Note: the PDK is modified. The flow below ran on ASAP7 with modified .lib files, in which the cells' delays, pin capacitances and power were randomly rescaled. The results are therefore not those of the original ASAP7. The other PDK files (.lef, .gds, wire RC) are unchanged.

$ cat src/rtl/alu_pkg.sv
// Shared ALU definitions: logic-lane function codes, the accumulate-mode bit
// and the default datapath width.
package alu_pkg;

    localparam int ALU_WIDTH    = 16;
    localparam int ACC_MODE_BIT = 3;

    typedef enum logic [2:0] {
        LOP_OR   = 3'd0,
        LOP_NOR  = 3'd1,
        LOP_AND  = 3'd2,
        LOP_NAND = 3'd3,
        LOP_XOR  = 3'd4,
        LOP_XNOR = 3'd5,
        LOP_NOT  = 3'd6,
        LOP_PASS = 3'd7
    } logic_op_e;

    function automatic logic is_acc_mode(input logic [3:0] op);
        return op[ACC_MODE_BIT];
    endfunction

endpackage

$ cat src/rtl/logic_unit_pipe_if.sv
// Upstream beat and downstream result handshake of the logic lane.
interface logic_unit_pipe_if #(
    parameter int WIDTH = alu_pkg::ALU_WIDTH
);
    logic             in_valid;
    logic             in_ready;
    logic [WIDTH-1:0] a;
    logic [WIDTH-1:0] b;
    logic [3:0]       op;
    logic             acc_clr;
    logic             out_valid;
    logic             out_ready;
    logic [WIDTH-1:0] result;
    logic             zero;
    logic             all_ones;
    logic [WIDTH-1:0] acc;

    modport master (
        output in_valid, a, b, op, acc_clr, out_ready,
        input  in_ready, out_valid, result, zero, all_ones, acc
    );

    modport slave (
        input  in_valid, a, b, op, acc_clr, out_ready,
        output in_ready, out_valid, result, zero, all_ones, acc
    );
endinterface

$ cat src/rtl/logic_fifo.sv
// Generic WIDTH x DEPTH valid/ready buffer; head data reads as zero when empty.
module logic_fifo #(
    parameter int WIDTH = 16,
    parameter int DEPTH = 2
) (
    input  logic             clk,
    input  logic             rst_n,
    input  logic             push_valid,
    output logic             push_ready,
    input  logic [WIDTH-1:0] push_data,
    output logic             pop_valid,
    input  logic             pop_ready,
    output logic [WIDTH-1:0] pop_data
);
    localparam int PTR_W = (DEPTH > 1) ? $clog2(DEPTH) : 1;
    localparam int CNT_W = $clog2(DEPTH + 1);

    logic [WIDTH-1:0] mem_reg [DEPTH];
    logic [PTR_W-1:0] wr_ptr_reg, rd_ptr_reg;
    logic [CNT_W-1:0] count_reg, count_next;
    logic [DEPTH-1:0] wr_en;
    logic             push, pop;

    // Explicit wrap so non-power-of-two depths work.
    function automatic logic [PTR_W-1:0] ptr_inc(input logic [PTR_W-1:0] p);
        return (p == PTR_W'(DEPTH - 1)) ? '0 : p + 1'b1;
    endfunction

    assign push_ready = (count_reg < CNT_W'(DEPTH));
    assign pop_valid  = (count_reg != '0);
    assign push       = push_valid && push_ready;
    assign pop        = pop_valid && pop_ready;
    assign pop_data   = pop_valid ? mem_reg[rd_ptr_reg] : '0;

    genvar gi;
    generate
        for (gi = 0; gi < DEPTH; gi++) begin : g_wr_en
            assign wr_en[gi] = push && (wr_ptr_reg == PTR_W'(gi));
        end
    endgenerate

    always_ff @(posedge clk) begin
        for (int i = 0; i < DEPTH; i++) begin
            if (wr_en[i]) begin
                mem_reg[i] <= push_data;
            end
        end
    end

    always_comb begin
        count_next = count_reg;
        case ({push, pop})
            2'b10:   count_next = count_reg + 1'b1;
            2'b01:   count_next = count_reg - 1'b1;
            default: count_next = count_reg;
        endcase
    end

    always_ff @(posedge clk or negedge rst_n) begin
        if (!rst_n) begin
            wr_ptr_reg <= '0;
            rd_ptr_reg <= '0;
            count_reg  <= '0;
        end else begin
            if (push) wr_ptr_reg <= ptr_inc(wr_ptr_reg);
            if (pop)  rd_ptr_reg <= ptr_inc(rd_ptr_reg);
            count_reg <= count_next;
        end
    end
endmodule

$ cat src/rtl/logic_unit_pipe.sv
// ALU logic lane: eight bitwise functions with optional accumulator operand,
// buffered behind a valid/ready output FIFO with zero / all-ones flags.
module logic_unit_pipe
    import alu_pkg::*;
#(
    parameter int WIDTH = ALU_WIDTH,
    parameter int DEPTH = 2
) (
    input  logic              clk,
    input  logic              rst_n,
    logic_unit_pipe_if.slave  bus
);
    logic             accept;
    logic             acc_mode;
    logic             push_ready;
    logic             head_valid;
    logic [WIDTH-1:0] b_eff;
    logic [WIDTH-1:0] op_result;
    logic [WIDTH-1:0] head_data;
    logic [WIDTH-1:0] acc_reg, acc_next;

    assign acc_mode = is_acc_mode(bus.op);
    assign accept   = bus.in_valid && push_ready;

    // A clear in accumulate mode takes effect before the accumulator is used.
    always_comb begin
        b_eff = bus.b;
        if (acc_mode) begin
            b_eff = bus.acc_clr ? '0 : acc_reg;
        end
    end

    always_comb begin
        op_result = '0;
        case (logic_op_e'(bus.op[2:0]))
            LOP_OR:   op_result = bus.a | b_eff;
            LOP_NOR:  op_result = ~(bus.a | b_eff);
            LOP_AND:  op_result = bus.a & b_eff;
            LOP_NAND: op_result = ~(bus.a & b_eff);
            LOP_XOR:  op_result = bus.a ^ b_eff;
            LOP_XNOR: op_result = ~(bus.a ^ b_eff);
            LOP_NOT:  op_result = ~bus.a;
            LOP_PASS: op_result = bus.a;
        endcase
    end

    always_comb begin
        acc_next = acc_reg;
        if (accept) begin
            if (acc_mode) begin
                acc_next = op_result;
            end else if (bus.acc_clr) begin
                acc_next = '0;
            end
        end
    end

    always_ff @(posedge clk or negedge rst_n) begin
        if (!rst_n) begin
            acc_reg <= '0;
        end else begin
            acc_reg <= acc_next;
        end
    end

    logic_fifo #(
        .WIDTH (WIDTH),
        .DEPTH (DEPTH)
    ) u_fifo (
        .clk        (clk),
        .rst_n      (rst_n),
        .push_valid (bus.in_valid),
        .push_ready (push_ready),
        .push_data  (op_result),
        .pop_valid  (head_valid),
        .pop_ready  (bus.out_ready),
        .pop_data   (head_data)
    );

    assign bus.in_ready  = push_ready;
    assign bus.out_valid = head_valid;
    assign bus.result    = head_data;
    assign bus.zero      = (head_data == '0);
    assign bus.all_ones  = (head_data == '1);
    assign bus.acc       = acc_reg;
endmodule

$ cat src/flat_wrapper.sv
// flat-port wrapper written by rule: the top's interface ports become plain ports
module logic_unit_pipe_flat import alu_pkg::*;
#(
    parameter int WIDTH = ALU_WIDTH,
    parameter int DEPTH = 2
)
  (clk, rst_n, bus_in_valid, bus_a, bus_b, bus_op, bus_acc_clr, bus_out_ready, bus_in_ready, bus_out_valid, bus_result, bus_zero, bus_all_ones, bus_acc);
  logic_unit_pipe_if #(.WIDTH(WIDTH)) bus_i ();
  input  logic clk;
  input  logic rst_n;
  input wire logic [$bits(bus_i.in_valid)-1:0] bus_in_valid;
  input wire logic [$bits(bus_i.a)-1:0] bus_a;
  input wire logic [$bits(bus_i.b)-1:0] bus_b;
  input wire logic [$bits(bus_i.op)-1:0] bus_op;
  input wire logic [$bits(bus_i.acc_clr)-1:0] bus_acc_clr;
  input wire logic [$bits(bus_i.out_ready)-1:0] bus_out_ready;
  output wire logic [$bits(bus_i.in_ready)-1:0] bus_in_ready;
  output wire logic [$bits(bus_i.out_valid)-1:0] bus_out_valid;
  output wire logic [$bits(bus_i.result)-1:0] bus_result;
  output wire logic [$bits(bus_i.zero)-1:0] bus_zero;
  output wire logic [$bits(bus_i.all_ones)-1:0] bus_all_ones;
  output wire logic [$bits(bus_i.acc)-1:0] bus_acc;
  assign bus_i.in_valid = bus_in_valid;
  assign bus_i.a = bus_a;
  assign bus_i.b = bus_b;
  assign bus_i.op = bus_op;
  assign bus_i.acc_clr = bus_acc_clr;
  assign bus_i.out_ready = bus_out_ready;
  assign bus_in_ready = bus_i.in_ready;
  assign bus_out_valid = bus_i.out_valid;
  assign bus_result = bus_i.result;
  assign bus_zero = bus_i.zero;
  assign bus_all_ones = bus_i.all_ones;
  assign bus_acc = bus_i.acc;
  logic_unit_pipe #(.WIDTH(WIDTH), .DEPTH(DEPTH)) u_core (.clk(clk), .rst_n(rst_n), .bus(bus_i));
endmodule
$ cat config.mk
export PLATFORM = asap7
export DESIGN_NAME = logic_unit_pipe_flat
export DESIGN_NICKNAME = d
export VERILOG_FILES = /design/src/rtl/alu_pkg.sv /design/src/rtl/logic_unit_pipe_if.sv /design/src/rtl/logic_fifo.sv /design/src/rtl/logic_unit_pipe.sv /design/src/flat_wrapper.sv
export SDC_FILE = /design/constraint.sdc
export NUM_CORES = 1
export LEC_CHECK = 0
export BUFFER_PORTS_ARGS = -buffer_cell BUFx3_ASAP7_75t_R
export CELL_PAD_IN_SITES_DETAIL_PLACEMENT = 0
export CELL_PAD_IN_SITES_GLOBAL_PLACEMENT = 1
export CORE_MARGIN = 3
export CORE_UTILIZATION = 35
export CORNER = TC
export DETAILED_ROUTE_END_ITERATION = 8
export PLACE_DENSITY = 0.65
export SLEW_MARGIN = 0
export SYNTH_ARGS = -nofsm -noshare
export SYNTH_HDL_FRONTEND = slang
export SYNTH_SLANG_ARGS = --single-unit
export TC_NLDM_LIB_FILES = /design/modified/asap7sc7p5t_AO_RVT_TT_nldm_211120.lib /design/modified/asap7sc7p5t_INVBUF_RVT_TT_nldm_220122.lib /design/modified/asap7sc7p5t_OA_RVT_TT_nldm_211120.lib /design/modified/asap7sc7p5t_SIMPLE_RVT_TT_nldm_211120.lib /design/modified/asap7sc7p5t_SEQ_RVT_TT_nldm_220123.lib
$ cat constraint.sdc
# times in ps, capacitances in fF
create_clock -name clk -period 730 [get_ports clk]
set_clock_uncertainty 10 [all_clocks]
set_input_delay 73 -clock clk [delete_from_list [all_inputs] [get_ports clk]]
set_output_delay 73 -clock clk [all_outputs]
set_load 3 [all_outputs]
$ cat asap7_excerpts/config.mk
# Some lines of asap7/config.mk
# The design's config.mk overrides what is set with ?=.
export DONT_USE_CELLS          = *x1p*_ASAP7* *xp*_ASAP7*
export DONT_USE_CELLS          += SDF* ICG*
export IO_PLACER_H             ?= M4
export IO_PLACER_V             ?= M5
export PLACE_DENSITY ?= 0.60
export MIN_ROUTING_LAYER       ?= M2
export MIN_CLK_ROUTING_LAYER   ?= M4
export MAX_ROUTING_LAYER       ?= M7
$ cat asap7_excerpts/tech.lef
# Some lines of asap7/lef/asap7_tech_1x_201209.lef
LAYER M1
  TYPE ROUTING ;
  DIRECTION VERTICAL ;
  PITCH 0.036 ;
  WIDTH 0.018 ;
END M1
LAYER M2
  TYPE ROUTING ;
  DIRECTION HORIZONTAL ;
  WIDTH 0.018 ;
  PITCH 0.045 0.036 ;
END M2
LAYER M3
  TYPE ROUTING ;
  DIRECTION VERTICAL ;
  PITCH 0.036 ;
  WIDTH 0.018 ;
END M3
LAYER M4
  TYPE ROUTING ;
  DIRECTION HORIZONTAL ;
  PITCH 0.048 ;
  WIDTH 0.024 ;
END M4
LAYER M5
  TYPE ROUTING ;
  DIRECTION VERTICAL ;
  PITCH 0.048 ;
  WIDTH 0.024 ;
END M5
LAYER M6
  TYPE ROUTING ;
  DIRECTION HORIZONTAL ;
  PITCH 0.064 ;
  WIDTH 0.032 ;
END M6
LAYER M7
  TYPE ROUTING ;
  DIRECTION VERTICAL ;
  PITCH 0.064 ;
  WIDTH 0.032 ;
  TYPE ROUTING ;
  DIRECTION VERTICAL ;
END M7
# Some lines of asap7/lef/asap7sc7p5t_28_R_1x_220121a.lef
SITE asap7sc7p5t
  CLASS CORE ;
  SIZE 0.054 BY 0.270 ;
END asap7sc7p5t
$ cat asap7_excerpts/setRC.tcl
# Some lines of asap7/setRC.tcl
# kohm/um and fF/um, for estimates until the routed wires are extracted.
set_layer_rc -layer M2 -resistance 4.62311E-02 -capacitance 1.84542E-01
set_layer_rc -layer M3 -resistance 3.63251E-02 -capacitance 1.53955E-01
set_layer_rc -layer M4 -resistance 2.03083E-02 -capacitance 1.89434E-01
set_layer_rc -layer M5 -resistance 1.93005E-02 -capacitance 1.71593E-01
set_layer_rc -layer M6 -resistance 1.18619E-02 -capacitance 1.76146E-01
set_layer_rc -layer M7 -resistance 1.25311E-02 -capacitance 1.47030E-01
set_wire_rc -signal -resistance 3.23151E-02 -capacitance 1.73323E-01
set_wire_rc -clock -resistance 5.13971E-02 -capacitance 1.44549E-01
$ cat asap7_excerpts/modified/cells.lib
/* modified .lib: these are not the original PDK's values */
/* An excerpt, not the whole library; the values are the modified ones that the flow read. It holds,
   for a selection of cell families, the type with the most total area after synthesis of run 1.
   Some cells of the worst setup path after layout of run 1 are included. Some of that path's arcs
   have their delay table, with only the index points near the path's slews and loads. Where several
   tables fit an arc's edges, the slowest sets its delay; tables that set no delay on this path are
   left out. The other tables are samples, cut to their first index points. All files have the units
   and conditions of the first. Everything else is left out. */
/* /design/modified/asap7sc7p5t_AO_RVT_TT_nldm_211120.lib (modified) */
library (asap7sc7p5t_AO_RVT_TT_nldm_211120) {
  delay_model : table_lookup;
  capacitive_load_unit (1,ff);
  leakage_power_unit : "1pW";
  time_unit : "1ps";
  voltage_unit : "1V";
  nom_voltage : 0.7;
  lu_table_template (delay_template_7x7_x1) {
    variable_1 : input_net_transition;
    variable_2 : total_output_net_capacitance;
  }
  cell (AO21x1_ASAP7_75t_R) {
    area : 0.08748;
    leakage_power () {
      value : 265.719;
    }
    pin (Y) {
      direction : output;
      function : "(A1 * A2) + (B)";
      timing () {
        related_pin : "A1";
        timing_sense : positive_unate;
        timing_type : combinational;
        cell_rise (delay_template_7x7_x1) {
          index_1 ("5, 10, 20");
          index_2 ("0.72, 1.44, 2.88");
          values ( \
            "21.877, 26.171, 33.9734", \
            "23.3307, 27.6225, 35.4179", \
            "26.0009, 30.2973, 38.1085" \
          );
        }
      }
    }
    pin (A1) {
      direction : input;
      capacitance : 0.567145;
    }
    pin (A2) {
      direction : input;
      capacitance : 0.58142;
    }
    pin (B) {
      direction : input;
      capacitance : 0.582152;
    }
  }
}
/* /design/modified/asap7sc7p5t_INVBUF_RVT_TT_nldm_220122.lib (modified) */
library (asap7sc7p5t_INVBUF_RVT_TT_nldm_211120) {
  lu_table_template (delay_template_7x7_x1) {
    variable_1 : input_net_transition;
    variable_2 : total_output_net_capacitance;
  }
  cell (BUFx2_ASAP7_75t_R) {
    area : 0.0729;
    leakage_power () {
      value : 306.958;
    }
    pin (Y) {
      direction : output;
      function : "A";
    }
    pin (A) {
      direction : input;
      capacitance : 0.774705;
    }
  }
  cell (BUFx3_ASAP7_75t_R) {
    area : 0.08748;
    pin (Y) {
      direction : output;
      function : "A";
      timing () {
        related_pin : "A";
        timing_sense : positive_unate;
        timing_type : combinational;
        cell_rise (delay_template_7x7_x1) {
          index_1 ("10, 20");
          index_2 ("1.44, 2.88, 5.76");
          values ( \
            "21.385, 24.3789, 29.6523", \
            "25.4991, 28.4633, 33.7013" \
          );
        }
      }
    }
    pin (A) {
      direction : input;
      capacitance : 0.912905;
    }
  }
  cell (INVx1_ASAP7_75t_R) {
    area : 0.04374;
    leakage_power () {
      value : 74.1803;
    }
    pin (Y) {
      direction : output;
      function : "!A";
      timing () {
        related_pin : "A";
        timing_sense : negative_unate;
        timing_type : combinational;
        cell_rise (delay_template_7x7_x1) {
          index_1 ("5, 10, 20");
          index_2 ("0.72, 1.44");
          values ( \
            "9.39372, 13.3841", \
            "11.8311, 15.7976", \
            "15.7668, 20.7653" \
          );
        }
      }
    }
    pin (A) {
      direction : input;
      capacitance : 0.650924;
    }
  }
}
/* /design/modified/asap7sc7p5t_OA_RVT_TT_nldm_211120.lib (modified) */
library (asap7sc7p5t_OA_RVT_TT_nldm_211120) {
  lu_table_template (delay_template_7x7_x1) {
    variable_1 : input_net_transition;
    variable_2 : total_output_net_capacitance;
  }
  power_lut_template (power_template_7x7_x1) {
    variable_1 : input_transition_time;
    variable_2 : total_output_net_capacitance;
  }
  cell (OA211x2_ASAP7_75t_R) {
    area : 0.11664;
    leakage_power () {
      value : 324.814;
    }
    pin (Y) {
      direction : output;
      function : "(A1 * B * C) + (A2 * B * C)";
      timing () {
        related_pin : "B";
        timing_sense : positive_unate;
        timing_type : combinational;
        when : "(A1 * A2 * C)";
        cell_fall (delay_template_7x7_x1) {
          index_1 ("40, 80");
          index_2 ("2.88, 5.76");
          values ( \
            "53.2487, 59.9277", \
            "67.7098, 74.3608" \
          );
        }
      }
      internal_power () {
        related_pin : "C";
        when : "(!A1 * A2 * B)";
        rise_power (power_template_7x7_x1) {
          index_1 ("5, 10");
          index_2 ("1.44, 2.88, 5.76");
          values ( \
            "0.224415, 0.231786, 0.241204", \
            "0.222064, 0.229602, 0.239667" \
          );
        }
      }
    }
    pin (A1) {
      direction : input;
      capacitance : 0.522258;
    }
    pin (A2) {
      direction : input;
      capacitance : 0.553092;
    }
    pin (B) {
      direction : input;
      capacitance : 0.421379;
    }
    pin (C) {
      direction : input;
      capacitance : 0.432766;
    }
  }
}
/* /design/modified/asap7sc7p5t_SIMPLE_RVT_TT_nldm_211120.lib (modified) */
library (asap7sc7p5t_SIMPLE_RVT_TT_nldm_211120) {
  lu_table_template (delay_template_7x7_x1) {
    variable_1 : input_net_transition;
    variable_2 : total_output_net_capacitance;
  }
  power_lut_template (power_template_7x7_x1) {
    variable_1 : input_transition_time;
    variable_2 : total_output_net_capacitance;
  }
  cell (AND2x2_ASAP7_75t_R) {
    area : 0.08748;
    leakage_power () {
      value : 380.456;
    }
    pin (Y) {
      direction : output;
      function : "(A * B)";
      timing () {
        related_pin : "A";
        timing_sense : positive_unate;
        timing_type : combinational;
        cell_rise (delay_template_7x7_x1) {
          index_1 ("5, 10");
          index_2 ("1.44, 2.88, 5.76");
          values ( \
            "15.3048, 18.127, 23.0304", \
            "16.2589, 19.0726, 23.9947" \
          );
        }
      }
    }
    pin (A) {
      direction : input;
      capacitance : 0.521992;
    }
    pin (B) {
      direction : input;
      capacitance : 0.568428;
    }
  }
  cell (NAND2x1_ASAP7_75t_R) {
    area : 0.08748;
    leakage_power () {
      value : 124.08;
    }
    pin (Y) {
      direction : output;
      function : "(!A) + (!B)";
      timing () {
        related_pin : "B";
        timing_sense : negative_unate;
        timing_type : combinational;
        cell_fall (delay_template_7x7_x1) {
          index_1 ("40, 80");
          index_2 ("11.52, 23.04");
          values ( \
            "41.9348, 69.8335", \
            "53.3869, 81.1231" \
          );
        }
      }
    }
    pin (A) {
      direction : input;
      capacitance : 1.16842;
    }
    pin (B) {
      direction : input;
      capacitance : 1.16859;
    }
  }
  cell (NOR2x1_ASAP7_75t_R) {
    area : 0.08748;
    pin (Y) {
      direction : output;
      function : "(!A * !B)";
      timing () {
        related_pin : "B";
        timing_sense : negative_unate;
        timing_type : combinational;
        cell_rise (delay_template_7x7_x1) {
          index_1 ("10, 20, 40");
          index_2 ("0.72, 1.44, 2.88");
          values ( \
            "10.1991, 13.3659, 19.291", \
            "12.8918, 16.6165, 22.7042", \
            "16.4594, 21.4346, 29.2536" \
          );
        }
      }
    }
    pin (A) {
      direction : input;
      capacitance : 0.991346;
    }
    pin (B) {
      direction : input;
      capacitance : 1.00701;
    }
  }
  cell (NOR3x1_ASAP7_75t_R) {
    area : 0.16038;
    leakage_power () {
      value : 167.698;
    }
    pin (Y) {
      direction : output;
      function : "(!A * !B * !C)";
    }
    pin (A) {
      direction : input;
      capacitance : 1.30268;
    }
    pin (B) {
      direction : input;
      capacitance : 1.26543;
    }
    pin (C) {
      direction : input;
      capacitance : 1.22285;
    }
  }
  cell (OR4x1_ASAP7_75t_R) {
    area : 0.10206;
    leakage_power () {
      value : 183.872;
    }
    pin (Y) {
      direction : output;
      function : "(A) + (B) + (C) + (D)";
      timing () {
        related_pin : "C";
        timing_sense : positive_unate;
        timing_type : combinational;
        cell_fall (delay_template_7x7_x1) {
          index_1 ("20, 40, 80");
          index_2 ("0.72, 1.44");
          values ( \
            "36.7011, 40.5418", \
            "40.3279, 44.1563", \
            "45.9704, 49.9698" \
          );
        }
      }
      internal_power () {
        related_pin : "D";
        rise_power (power_template_7x7_x1) {
          index_1 ("5, 10");
          index_2 ("0.72, 1.44, 2.88");
          values ( \
            "0.108701, 0.113173, 0.117068", \
            "0.105226, 0.109485, 0.113573" \
          );
        }
      }
    }
    pin (A) {
      direction : input;
      capacitance : 0.697525;
    }
    pin (B) {
      direction : input;
      capacitance : 0.64567;
    }
    pin (C) {
      direction : input;
      capacitance : 0.640899;
    }
    pin (D) {
      direction : input;
      capacitance : 0.663661;
    }
  }
  cell (TIEHIx1_ASAP7_75t_R) {
    area : 0.04374;
    leakage_power () {
      value : 1.14865;
    }
    pin (H) {
      direction : output;
      function : "1";
    }
  }
  cell (XNOR2x2_ASAP7_75t_R) {
    area : 0.16038;
    leakage_power () {
      value : 312.229;
    }
    pin (Y) {
      direction : output;
      function : "(A * B) + (!A * !B)";
      timing () {
        related_pin : "A";
        timing_sense : positive_unate;
        timing_type : combinational;
        when : "B";
        cell_rise (delay_template_7x7_x1) {
          index_1 ("5, 10, 20");
          index_2 ("1.44, 2.88, 5.76");
          values ( \
            "18.769, 21.9366, 27.3763", \
            "19.7586, 22.9258, 28.3665", \
            "21.6855, 24.8422, 30.2627" \
          );
        }
      }
    }
    pin (A) {
      direction : input;
      capacitance : 1.25472;
    }
    pin (B) {
      direction : input;
      capacitance : 1.21305;
    }
  }
}
/* /design/modified/asap7sc7p5t_SEQ_RVT_TT_nldm_220123.lib (modified) */
library (asap7sc7p5t_SEQ_RVT_TT_nldm_220123) {
  lu_table_template (delay_template_7x7) {
    variable_1 : input_net_transition;
    variable_2 : total_output_net_capacitance;
  }
  power_lut_template (passive_power_template_7x1) {
    variable_1 : input_transition_time;
  }
  cell (DFFASRHQNx1_ASAP7_75t_R) {
    area : 0.37908;
    pin (QN) {
      direction : output;
      function : "IQN";
      timing () {
        related_pin : "CLK";
        timing_sense : non_unate;
        timing_type : rising_edge;
        cell_rise (delay_template_7x7) {
          index_1 ("40, 80");
          index_2 ("2.88, 5.76, 11.52");
          values ( \
            "81.7214, 96.9571, 123.174", \
            "90.2561, 105.492, 131.728" \
          );
        }
      }
    }
    pin (CLK) {
      direction : input;
      capacitance : 0.68972;
    }
    pin (D) {
      direction : input;
      capacitance : 0.836902;
    }
    pin (RESETN) {
      direction : input;
      capacitance : 1.10229;
    }
    pin (SETN) {
      direction : input;
      capacitance : 1.60838;
    }
    ff (IQN,IQNN) {
      clear : "!SETN";
      clocked_on : "CLK";
      next_state : "!D";
      preset : "!RESETN";
    }
  }
  cell (DFFHQNx1_ASAP7_75t_R) {
    area : 0.2916;
    leakage_power () {
      value : 482.448;
    }
    pin (QN) {
      direction : output;
      function : "IQN";
    }
    pin (CLK) {
      direction : input;
      capacitance : 0.707357;
      internal_power () {
        when : "(!D * !QN)";
        fall_power (passive_power_template_7x1) {
          index_1 ("5, 10");
          values ( \
            "0.636959, 0.63315" \
          );
        }
      }
    }
    pin (D) {
      direction : input;
      capacitance : 0.832645;
    }
    ff (IQN,IQNN) {
      clocked_on : "CLK";
      next_state : "!D";
    }
  }
}
The following results are with the modified .lib, not the original.
## Cells and area after synthesis of run 1, for the excerpt's cell types

Instances and area:

| cell type | count | area (um^2) |
|---|---|---|
| DFFHQNx1 | 32 | 9.331 |
| DFFASRHQNx1 | 20 | 7.582 |
| OA211x2 | 59 | 6.882 |
| OR4x1 | 48 | 4.899 |
| AO21x1 | 52 | 4.549 |
| NAND2x1 | 36 | 3.149 |
| XNOR2x2 | 17 | 2.726 |
| BUFx2 | 35 | 2.552 |
| NOR3x1 | 15 | 2.406 |
| AND2x2 | 25 | 2.187 |
| NOR2x1 | 20 | 1.750 |
| INVx1 | 39 | 1.706 |
| BUFx3 | 13 | 1.137 |
| TIEHIx1 | 1 | 0.044 |
| other types (16) | 154 | 17.117 |
| all cells | 566 | 68.016 |

## Slew, load and delay along the final worst setup path of run 1

With extracted wires. A load is pins plus wire; the timer also models wire resistance, so a delay can differ from the table's value at that load.

- Kind: reg2out
- Launch clock arrival: 86.0 ps

Arc by arc:

| cell type | pins | transitions | wire delay to the input (ps) | input slew (ps) | fanout | load capacitance (fF) | cell delay (ps) | output arrival (ps) |
|---|---|---|---|---|---|---|---|---|
| DFFASRHQNx1 | CLK to QN | rise to rise | 0.0 | 48.8 | 7 | 6.67 | 102.4 | 188.5 |
| NAND2x1 | B to Y | rise to fall | 1.1 | 79.0 | 18 | 11.55 | 52.0 | 241.5 |
| OA211x2 | B to Y | fall to fall | 1.4 | 74.4 | 3 | 3.16 | 66.1 | 309.0 |
| OR4x1 | C to Y | fall to fall | 0.7 | 23.7 | 1 | 0.61 | 36.8 | 346.5 |
| OR5x1 | E to Y | fall to fall | 0.0 | 12.2 | 1 | 1.38 | 48.0 | 394.4 |
| NOR2x1 | B to Y | fall to rise | 0.2 | 20.0 | 1 | 0.99 | 14.3 | 408.9 |
| BUFx3 | A to Y | rise to rise | 0.1 | 16.8 | 1 | 3.22 | 27.6 | 436.6 |

- Arrival: 437.0 ps
- Data required time: 647.0 ps
- Path slack: 210.0 ps

The following results are with the modified .lib, not the original.
==> results.yml, run 1 <==
clock_tree:
  cts-resized-gates: 0
  clk_pin_slew_ps: 49
  cts_buffers: 5
  cts_tree: "done"
  postCtsSetupBuffers: 0
  clockRootBuffer: "BUFx4"
  cts_max_level: 2
  clk_latency_ps: 86
  clock_sinks: 52
  clockBufferDepth: 2
run_status:
  status: "completed"
grt:
  grt_pass1_vias: 5086
  gr-total-overflow: 0
  grt_pass1_wl_um: 2918
  grt.total_usage_pct: 5.919
  grt_max_degree: 51
cells_and_area:
  nNetsFinal: 664
  area_delta_synth_final_pct: 11.68
  finalInstanceArea_um2: 75.96
  instances_no_fill: 724
  n_antenna_cell: 0
  largest_reg_flops: 32
  drive_above_1_share_pct: 44.55
detailed_routing:
  wl_um: 2007
  drtIter0Drc: 179
  drcViolationCount: 0
  vias: 5718
  vias_per_cell: 7.898
  drt_pass1_iterations: 4
  wire_per_inst_um: 2.772
  ant_nets: 0
worst_setup_path:
  cp_max_fo: 18
  cp_data_required_time_ps: 647
  crit_path_max_incr_delay_ps: 102
  crit_start: "u_core.u_fifo.count_reg[1]$_DFFE_PN0P_"
  crit_path_top_delay_cell: "DFFASRHQNx1"
  end_kind: "output port"
  reg2reg_from: "u_core.u_fifo.count_reg[1]$_DFFE_PN0P_"
  crit_buf_inv: 1
  crit_path_cell_trace: "NAND2x1 -> OA211x2 -> OR4x1 -> OR5x1 -> NOR2x1 -> BUFx3"
  rrSetupSlack_ps: 307
  cp.arrival_ps: 437
  worstSetupPathType: "flip-flop to output port"
  critPathLaunchType: "flip-flop"
  crit_family: "simple AND/OR/NAND/NOR gates"
sta:
  period_share_pct: 71.23
  finalSetupViolCount: 0
  drv_slew: 0
  rsz0062_at_grt: "no"
  worstMarginPinSlew_ps: 236.0
  max_freq_mhz: 1923
  final.setup.worst_slack_ps: 210.0
  hold_viol_final: 0
  tns_ps: 0
  period_minus_slack_ps: 520.0
  relSlewSlack_pct: 26.26
floorplanning:
  die_w_um: 19.94
  row_count: 50
  die-area_um2: 397.6
  die_y_um: 19.94
  start_util_pct: 36.30
  core_area_um2: 187.4
  ios: 77
power:
  p_leak_nw: 126.8
  p_total_mw: 0.6227
  powerDensity_mw_per_mm2: 8197
  peakVddDrop_mv: 2.065
yosys:
  ys_warn_count: 1
  synth_top_cells_by_area: "DFFHQNx1 (14%), DFFASRHQNx1 (11%), OA211x2 (10%), OA21x2 (7.7%), OR4x1 (7.2%)"
  yosys.area_share.adder_pct: 0
  yosys.area_share.simple_pct: 27.35
  synth_top_cell_area_share_pct: 13.72
  synthesis.instances: 566
  synthXorXnorAreaFrac_pct: 4.009
  synth-main-ff-cell: "DFFHQNx1"
  synth_compound_area_share_pct: 35.31
  async_flop_share_pct: 38.46
  synth_top_cell_by_area: "DFFHQNx1"
  netlist_area_um2: 68.02
  ys_seq_area_share_pct: 24.87
  ys_ff_latch: 52
  synth_comb_area_leader: "compound AO/OA/AOI/OAI gates"
  synth_cell_type_count: 30
  avgSynthCellArea_um2: 0.1202
placement:
  numPortBuffers: 76
  place_inst: 714
  dp_worst_setup_slack_ps: 284.4
  place.gp.congestion: 0.5502
  placed_area_um2: 74.75
  dpl.hpwl_um: 1469
worst_hold_path:
  hp-start: "bus_out_ready"
  hold_path_class: "primary input to flip-flop"
job:
  max-cap-violations: 0
worst register-to-register path, stage by stage, from the launching register on:
cell and delay [ps]:
DFFASRHQNx1 104, AND2x2 57, NAND2x1 85, BUFx3 85, OR2x2 42, OA31x2 26
Yosys cell counts (2+ instances only):
| library cell | count |
|---|---|
| AND2x2 | 25 |
| AND3x1 | 20 |
| AND4x1 | 3 |
| AO21x1 | 52 |
| AO221x1 | 17 |
| AO32x1 | 2 |
| BUFx2 | 35 |
| BUFx3 | 13 |
| DFFASRHQNx1 | 20 |
| DFFHQNx1 | 32 |
| INVx1 | 39 |
| INVx2 | 3 |
| NAND2x1 | 36 |
| NOR2x1 | 20 |
| NOR3x1 | 15 |
| OA211x2 | 59 |
| OA21x2 | 51 |
| OA22x2 | 16 |
| OA31x2 | 2 |
| OAI21x1 | 15 |
| OR2x2 | 17 |
| OR3x1 | 2 |
| OR4x1 | 48 |
| OR5x1 | 2 |
| XNOR2x2 | 17 |
cell type report:
cell class / instances / area [um^2]
clock buffers: 6 / 0.9477
clock inverters: 2 / 0.1166
fillers: 973 / 111.4
inverters: 42 / 1.881
multi-input cells: 422 / 45.34
flip-flops and latches: 52 / 16.91
well taps: 100 / 2.916
tie cells: 20 / 0.8748
repair buffers: 80 / 6.969
worst paths after layout:
path	end	depth (start not counted)
max	bus_zero	6
min	u_core.u_fifo.count_reg[1]$_DFFE_PN0P_	3
max reg2reg	u_core.u_fifo.mem_reg[0][14]$_DFFE_PP_	5
min reg2reg	u_core.u_fifo.mem_reg[0][15]$_DFFE_PP_	2
max in group asynchronous	u_core.bus.acc[13]$_DFFE_PN0P_	2
min in group asynchronous	u_core.u_fifo.rd_ptr_reg$_DFFE_PN0P_	2
metrics by stage:
| step | utilization, % | hold slack (ps) |
|---|---|---|
| floorplan | - | 40.14 |
| global placement | 39.90 | 61.88 |
| detailed placement | 39.90 | 62.04 |
| CTS | 40.54 | 4.637 |
| global route | 40.54 | 2.152 |
| finish | 40.54 | 6.800 |
cells in the final DEF (no fill, tap or decap), types with 3 or more instances in the layout:
cell type    count
NOR2x1          20
INVx2            3
OAI21x1         15
OR4x1           48
OR2x2           17
XNOR2x2         17
DFFASRHQNx1     20
AO21x1          52
AND4x1           3
AND2x2          25
NAND2x1         36
AO221x1         17
INVx1           40
OA22x2          16
OA211x2         59
BUFx3           78
AND3x1          20
DFFHQNx1        32
BUFx4            5
NOR3x1          15
TIEHIx1         20
OA21x2          51
per-layer routing:
metal	vias to the layer above	routed length, um	GRT usage [%]
M1	2178	-	-
M3	314	900	11.17
M4	47	229	2.712
M2	3179	800	13.28
M5	0	76	1.672
M7	-	0	0
M6	0	0	0
what timing repair did:
item,4_1_cts,5_1_grt
hold buffers,2,0
setup endpoints to repair,0,0
endpoints found under the hold margin,21,0
cells by family (layout without fill, tap and decap cells):
family	after synthesis	after routing
AND/OR/NAND/NOR	190	190
flip-flops	52	52
other	1	20
AO/OA/AOI/OAI	215	215
XOR/XNOR	17	17
buffers and inverters	91	130
power breakdown:
part	leakage, nW	internal, mW	switching, mW
logic	102	0.190	0.185
registers	21.9	0.154	0.0274
clock network	3.10	0.0280	0.0385
total	127	0.372	0.251
Power figures use the tool's default switching activity.
==> run 2, diff against run 1 <==
==> constraint.sdc (replaced) <==
# times in ps, capacitances in fF
create_clock -name clk -period 500 [get_ports clk]
set_clock_uncertainty 10 [all_clocks]
set_input_delay 50 -clock clk [delete_from_list [all_inputs] [get_ports clk]]
set_output_delay 50 -clock clk [all_outputs]
set_load 3 [all_outputs]
The following results are with the modified .lib, not the original.
==> run 2 against run 1 <==
Count of clock-buffer cells in the layout up 1. First-iteration DRC count down 12%. Worst hold slack better by 7.5 ps. Flip-flop and latch count unchanged. Combinational power up 47%. Final cell count up 1.1%. Highest routed layer unchanged.
==> results.yml, run 2 (same netlist as run 1, synthesis figures left out) <==
sta:
  drv_slew: 0
  period_minus_slack_ps: 480.3
  max_freq_mhz: 2082
  rsz0062_at_grt: "no"
  hold_viol_final: 0
  fin_hold_ws_ps: 14.32
  relSlewSlack_pct: 42.82
  finalSetupViolCount: 0
  worstMarginPinSlew_ps: 183.0
  tns_ps: 0
  period_share_pct: 96.05
placement:
  dpl.hpwl_um: 1496
  numPortBuffers: 76
  place.gp.congestion: 0.5455
  placed_area_um2: 75.16
floorplanning:
  die_y_um: 19.94
  die-area_um2: 397.6
  core_area_um2: 187.4
  ios: 77
  row_count: 50
  die_w_um: 19.94
  start_util_pct: 36.30
detailed_routing:
  drtIter0Drc: 157
  drcViolationCount: 0
  wl_um: 2007
  drt_pass1_iterations: 4
  wire_per_inst_um: 2.742
  vias: 5771
  vias_per_cell: 7.884
  ant_nets: 0
worst_setup_path:
  cp_max_fo: 33
  end_kind: "output port"
  crit_path_max_incr_delay_ps: 74
  cp_data_required_time_ps: 440
  worstSetupPathType: "flip-flop to output port"
  crit_buf_inv: 2
  crit_path_cell_trace: "BUFx3 -> NAND2x1 -> OA211x2 -> OR4x1 -> OR5x1 -> NOR2x1 -> BUFx3"
  crit_family: "simple AND/OR/NAND/NOR gates"
  cp.arrival_ps: 420
  critPathLaunchType: "flip-flop"
  cpMostUsedCell: "BUFx3"
  crit_path_top_delay_cell: "BUFx3"
cells_and_area:
  utilization_pct: 40.95
  nNetsFinal: 672
  drive_above_1_share_pct: 45.25
  final_cell_mix: "BUFx3 (82), OA211x2 (59), AO21x1 (52)"
  n_antenna_cell: 0
  area_delta_synth_final_pct: 12.80
  layout_commonest_cell: "BUFx3"
  finalInstanceArea_um2: 76.72
  largest_reg_flops: 32
run_status:
  status: "completed"
clock_tree:
  cts_buffers: 5
  clk_pin_slew_ps: 46
  clockBufferDepth: 2
  clockRootBuffer: "BUFx4"
  clk_latency_ps: 85
  cts-resized-gates: 0
  cts_tree: "done"
  clock_sinks: 52
  cts_max_level: 2
power:
  peakVddDrop_mv: 3.459
  p_leak_nw: 129.0
  powerDensity_mw_per_mm2: 11950
worst_hold_path:
  hold_path_class: "primary input to flip-flop"
grt:
  grt_max_degree: 51
  grt.total_usage_pct: 5.910
  grt_pass1_wl_um: 2928
  gr-total-overflow: 0
  grt_pass1_vias: 5029
job:
  max-cap-violations: 0
[run 2: changes by cell type in the layout (fill, tap and decap cells not counted)]
cell | before | now
INVx3 | 1 | 0
BUFx3 | 78 | 82
BUFx4f | 0 | 1
BUFx6f | 0 | 1
BUFx2 | 2 | 5
[run 2: timing repair]
item                                   in CTS  in global routing
setup endpoints to repair                   0                  1
hold buffers                                5                  0
endpoints found under the hold margin      22                  0
setup buffers                               0                  1
[run 2: power breakdown]
part / total (mW) / internal (mW) / switching (mW)
Sequential: 0.265 / 0.225 / 0.0397
Clock: 0.0993 / 0.0435 / 0.0558
Combinational: 0.553 / 0.282 / 0.271
[run 2: stage by stage]
step / power (mW) / instances / worst slack (ps)
final: 0.9168 / 732 / 19.73
after CTS: 0.9236 / 731 / 10.67
after global routing: 0.9521 / 732 / 1.151
after detailed placement: 0.8259 / 718 / 113.7
after floorplan: 0.7351 / 585 / 116.1
after global placement: 0.8243 / 718 / 119.5
[run 2: worst paths after layout]
| path | start | end | slack (ps) | cells after the start |
|---|---|---|---|---|
| setup / recovery | u_core.u_fifo.rd_ptr_reg$_DFFE_PN0P_ | bus_zero | 20 | 7 |
| hold / removal | bus_in_valid | u_core.u_fifo.wr_ptr_reg$_DFFE_PN0P_ | 14 | 3 |
| setup reg to reg | u_core.u_fifo.count_reg[1]$_DFFE_PN0P_ | u_core.u_fifo.mem_reg[0][10]$_DFFE_PP_ | 121 | 6 |
| hold reg to reg | u_core.u_fifo.mem_reg[0][15]$_DFFE_PP_ | u_core.u_fifo.mem_reg[0][15]$_DFFE_PP_ | 61 | 2 |
| max in group asynchronous | rst_n | u_core.bus.acc[10]$_DFFE_PN0P_ | 415 | 3 |
| min in group asynchronous | rst_n | u_core.bus.acc[1]$_DFFE_PN0P_ | 23 | 3 |
[run 2: final cells by class]
cell class,count,area [um^2]
timing repair buffer,88,7.684
clock buffer,7,1.064
fill,1002,110.6
inverter,42,1.881
tie,20,0.8748
sequential,52,16.91
tap,100,2.916
multi-input combinational,422,45.34
clock inverter,1,0.04374
[run 2: worst register-to-register path, delay by kind of cell, from the launching register on]
kind            cells  stage delay (ps)
flops               1               87
compound gates      1               22
simple gates        3              137
buf+inv             2              111
[run 2: routing by layer]
layer / routed length [um] / vias to the layer above / global-route usage [%]
M1: - / 2194 / -
M2: 805 / 3208 / 13.38
M3: 916 / 320 / 11.28
M4: 229 / 49 / 2.752
M5: 56 / 0 / 1.327
M6: 0 / 0 / 0
M7: 0 / - / 0
==> run 3, diff against run 2 <==
--- a/config.mk
+++ b/config.mk
@@ -9,10 +9,10 @@
 export CELL_PAD_IN_SITES_DETAIL_PLACEMENT = 0
 export CELL_PAD_IN_SITES_GLOBAL_PLACEMENT = 1
 export CORE_MARGIN = 3
-export CORE_UTILIZATION = 35
+export CORE_UTILIZATION = 46
 export CORNER = TC
 export DETAILED_ROUTE_END_ITERATION = 8
-export PLACE_DENSITY = 0.65
+export PLACE_DENSITY = 0.81
 export SLEW_MARGIN = 0
 export SYNTH_ARGS = -nofsm -noshare
 export SYNTH_HDL_FRONTEND = slang
The following results are with the modified .lib, not the original.
==> run 3 against run 2 <==
Utilization increased by 12 points. Clock power about the same. Sequential power about the same. Setup slack gained 4.3 ps. Power rose by 0.67%. Register-to-register slack hardly changed. Flip-flop and latch count unchanged. Fmax is 0.90% higher. Via count is 1.8% higher. First-iteration DRC count grew 5.7%. Sequential share of layout area about the same. Final cell count shrank 1.2%. Largest power group unchanged. Highest routed layer unchanged.
==> results.yml, run 3 (same netlist as run 1, synthesis figures left out) <==
run_status:
  status: "completed"
grt:
  grt_pass1_vias: 5231
  grt_max_degree: 34
  grt_pass1_wl_um: 2867
  grt.total_usage_pct: 6.857
  gr-total-overflow: 0
sta:
  hold_viol_final: 0
  period_share_pct: 95.20
  rsz0062_at_grt: "no"
  finalSetupViolCount: 0
  drv_slew: 0
  relSlewSlack_pct: 43.82
  period_minus_slack_ps: 476.0
  max_freq_mhz: 2101
  worstMarginPinSlew_ps: 179.8
  tns_ps: 0
detailed_routing:
  drtIter0Drc: 166
  ant_nets: 0
  vias_per_cell: 8.123
  vias: 5873
  drcViolationCount: 0
  wl_um: 1939
  drt_pass1_iterations: 4
  wire_per_inst_um: 2.682
cells_and_area:
  finalInstanceArea_um2: 76.65
  nNetsFinal: 675
  final_cell_mix: "BUFx3 (85), OA211x2 (59), AO21x1 (52)"
  drive_above_1_share_pct: 45.67
  layout_commonest_cell: "BUFx3"
  largest_reg_flops: 32
  n_antenna_cell: 0
  fillCellCount: 824
  area_delta_synth_final_pct: 12.69
worst_setup_path:
  crit_path_max_incr_delay_ps: 90
  cp_data_required_time_ps: 440
  crit_path_top_delay_cell: "DFFASRHQNx1"
  cp_max_fo: 18
  end_kind: "output port"
  cp.arrival_ps: 416
  crit_buf_inv: 1
  worstSetupPathType: "flip-flop to output port"
  crit_family: "simple AND/OR/NAND/NOR gates"
  crit_path_cell_trace: "NAND2x1 -> OA211x2 -> OR4x1 -> OR5x1 -> NOR2x1 -> BUFx3"
  critPathLaunchType: "flip-flop"
worst_hold_path:
  hold_path_class: "primary input to flip-flop"
power:
  power_frac_seq_pct: 28.4
  p_total_mw: 0.9230
  p_int_mw: 0.5527
  p_leak_nw: 129.7
  pwr-share-clk_pct: 10.8
  peakVddDrop_mv: 2.935
  comb_power_share_pct: 60.8
  powerDensity_mw_per_mm2: 12040
  switchingPower_mw: 0.3701
  netSwitchingFraction_pct: 40.10
placement:
  place.gp.congestion: 0.5559
  placed_area_um2: 74.98
  numPortBuffers: 76
  dpl.hpwl_um: 1402
floorplanning:
  core_area_um2: 143.7
  ios: 77
  die-area_um2: 329.7
  die_y_um: 18.16
  die_w_um: 18.16
  start_util_pct: 47.33
  row_count: 44
clock_tree:
  clk_latency_ps: 85
  clockBufferDepth: 2
  clockRootBuffer: "BUFx4"
  cts_tree: "done"
  clk_pin_slew_ps: 50
  cts_buffers: 5
  clock_sinks: 52
  cts-resized-gates: 0
  cts_max_level: 2
job:
  max-cap-violations: 0
run 3: layer usage:
layer	GRT usage (%)	vias up	wire length, um
M1	-	2200	-
M2	14.75	3213	700
M3	13.41	413	908
M4	3.582	47	281
M5	1.536	0	48
M6	0	0	0
M7	0	-	0
run 3: layout make-up:
type	count	area, um^2	area share [%]
inverter	42	1.881	2.454
clock buffer	6	0.9477	1.236
sequential	52	16.91	22.07
clock inverter	2	0.1750	0.2283
tap	88	2.566	3.348
multi-input combinational	422	45.34	59.16
tie	20	0.8748	1.141
timing repair buffer	91	7.946	10.37
run 3: power groups by stage:
stage | combinational (mW) | sequential, mW | clock (mW)
floorplan | 0.466 | 0.269 | 0
global placement | 0.554 | 0.269 | 0
detailed placement | 0.558 | 0.270 | 0
CTS | 0.561 | 0.264 | 0.101
global route | 0.586 | 0.266 | 0.104
finish | 0.561 | 0.262 | 0.100
run 3: worst register-to-register path, delay by kind of cell, from the launching register on:
family,cells,stage delay [ps]
flops,1,93
buf+inv,2,103
compound gates,1,22
simple gates,3,138
run 3: worst paths after layout:
kind / from / end / slack [ps] / cells after the start
setup / recovery: u_core.u_fifo.count_reg[1]$_DFFE_PN0P_ / bus_zero / 24 / 6
hold reg to reg: u_core.u_fifo.mem_reg[0][15]$_DFFE_PP_ / u_core.u_fifo.mem_reg[0][15]$_DFFE_PP_ / 60 / 2
hold / removal: bus_in_valid / u_core.u_fifo.wr_ptr_reg$_DFFE_PN0P_ / 12 / 3
max in group asynchronous: rst_n / u_core.bus.acc[5]$_DFFE_PN0P_ / 416 / 3
setup reg to reg: u_core.u_fifo.count_reg[1]$_DFFE_PN0P_ / u_core.u_fifo.mem_reg[0][3]$_DFFE_PP_ / 122 / 6
min in group asynchronous: rst_n / u_core.bus.acc[11]$_DFFE_PN0P_ / 24 / 3
run 3: repair_timing:
action	CTS	global route
endpoints found under the hold margin	22	0
setup buffers	0	2
endpoints found under the setup margin	0	1
hold buffers	5	0
run 3: per-stage QoR:
stage                     cells  util, %  hold WS (ps)  setup slack (ps)
final                       723    53.34         12.21             24.02
after global routing        723    53.34         10.93             7.857
after CTS                   721    53.22         11.78             2.938
after detailed placement    708    52.18         61.75             104.6
after global placement      708    52.18         61.71             116.8
after floorplan             585        -         17.14             116.1
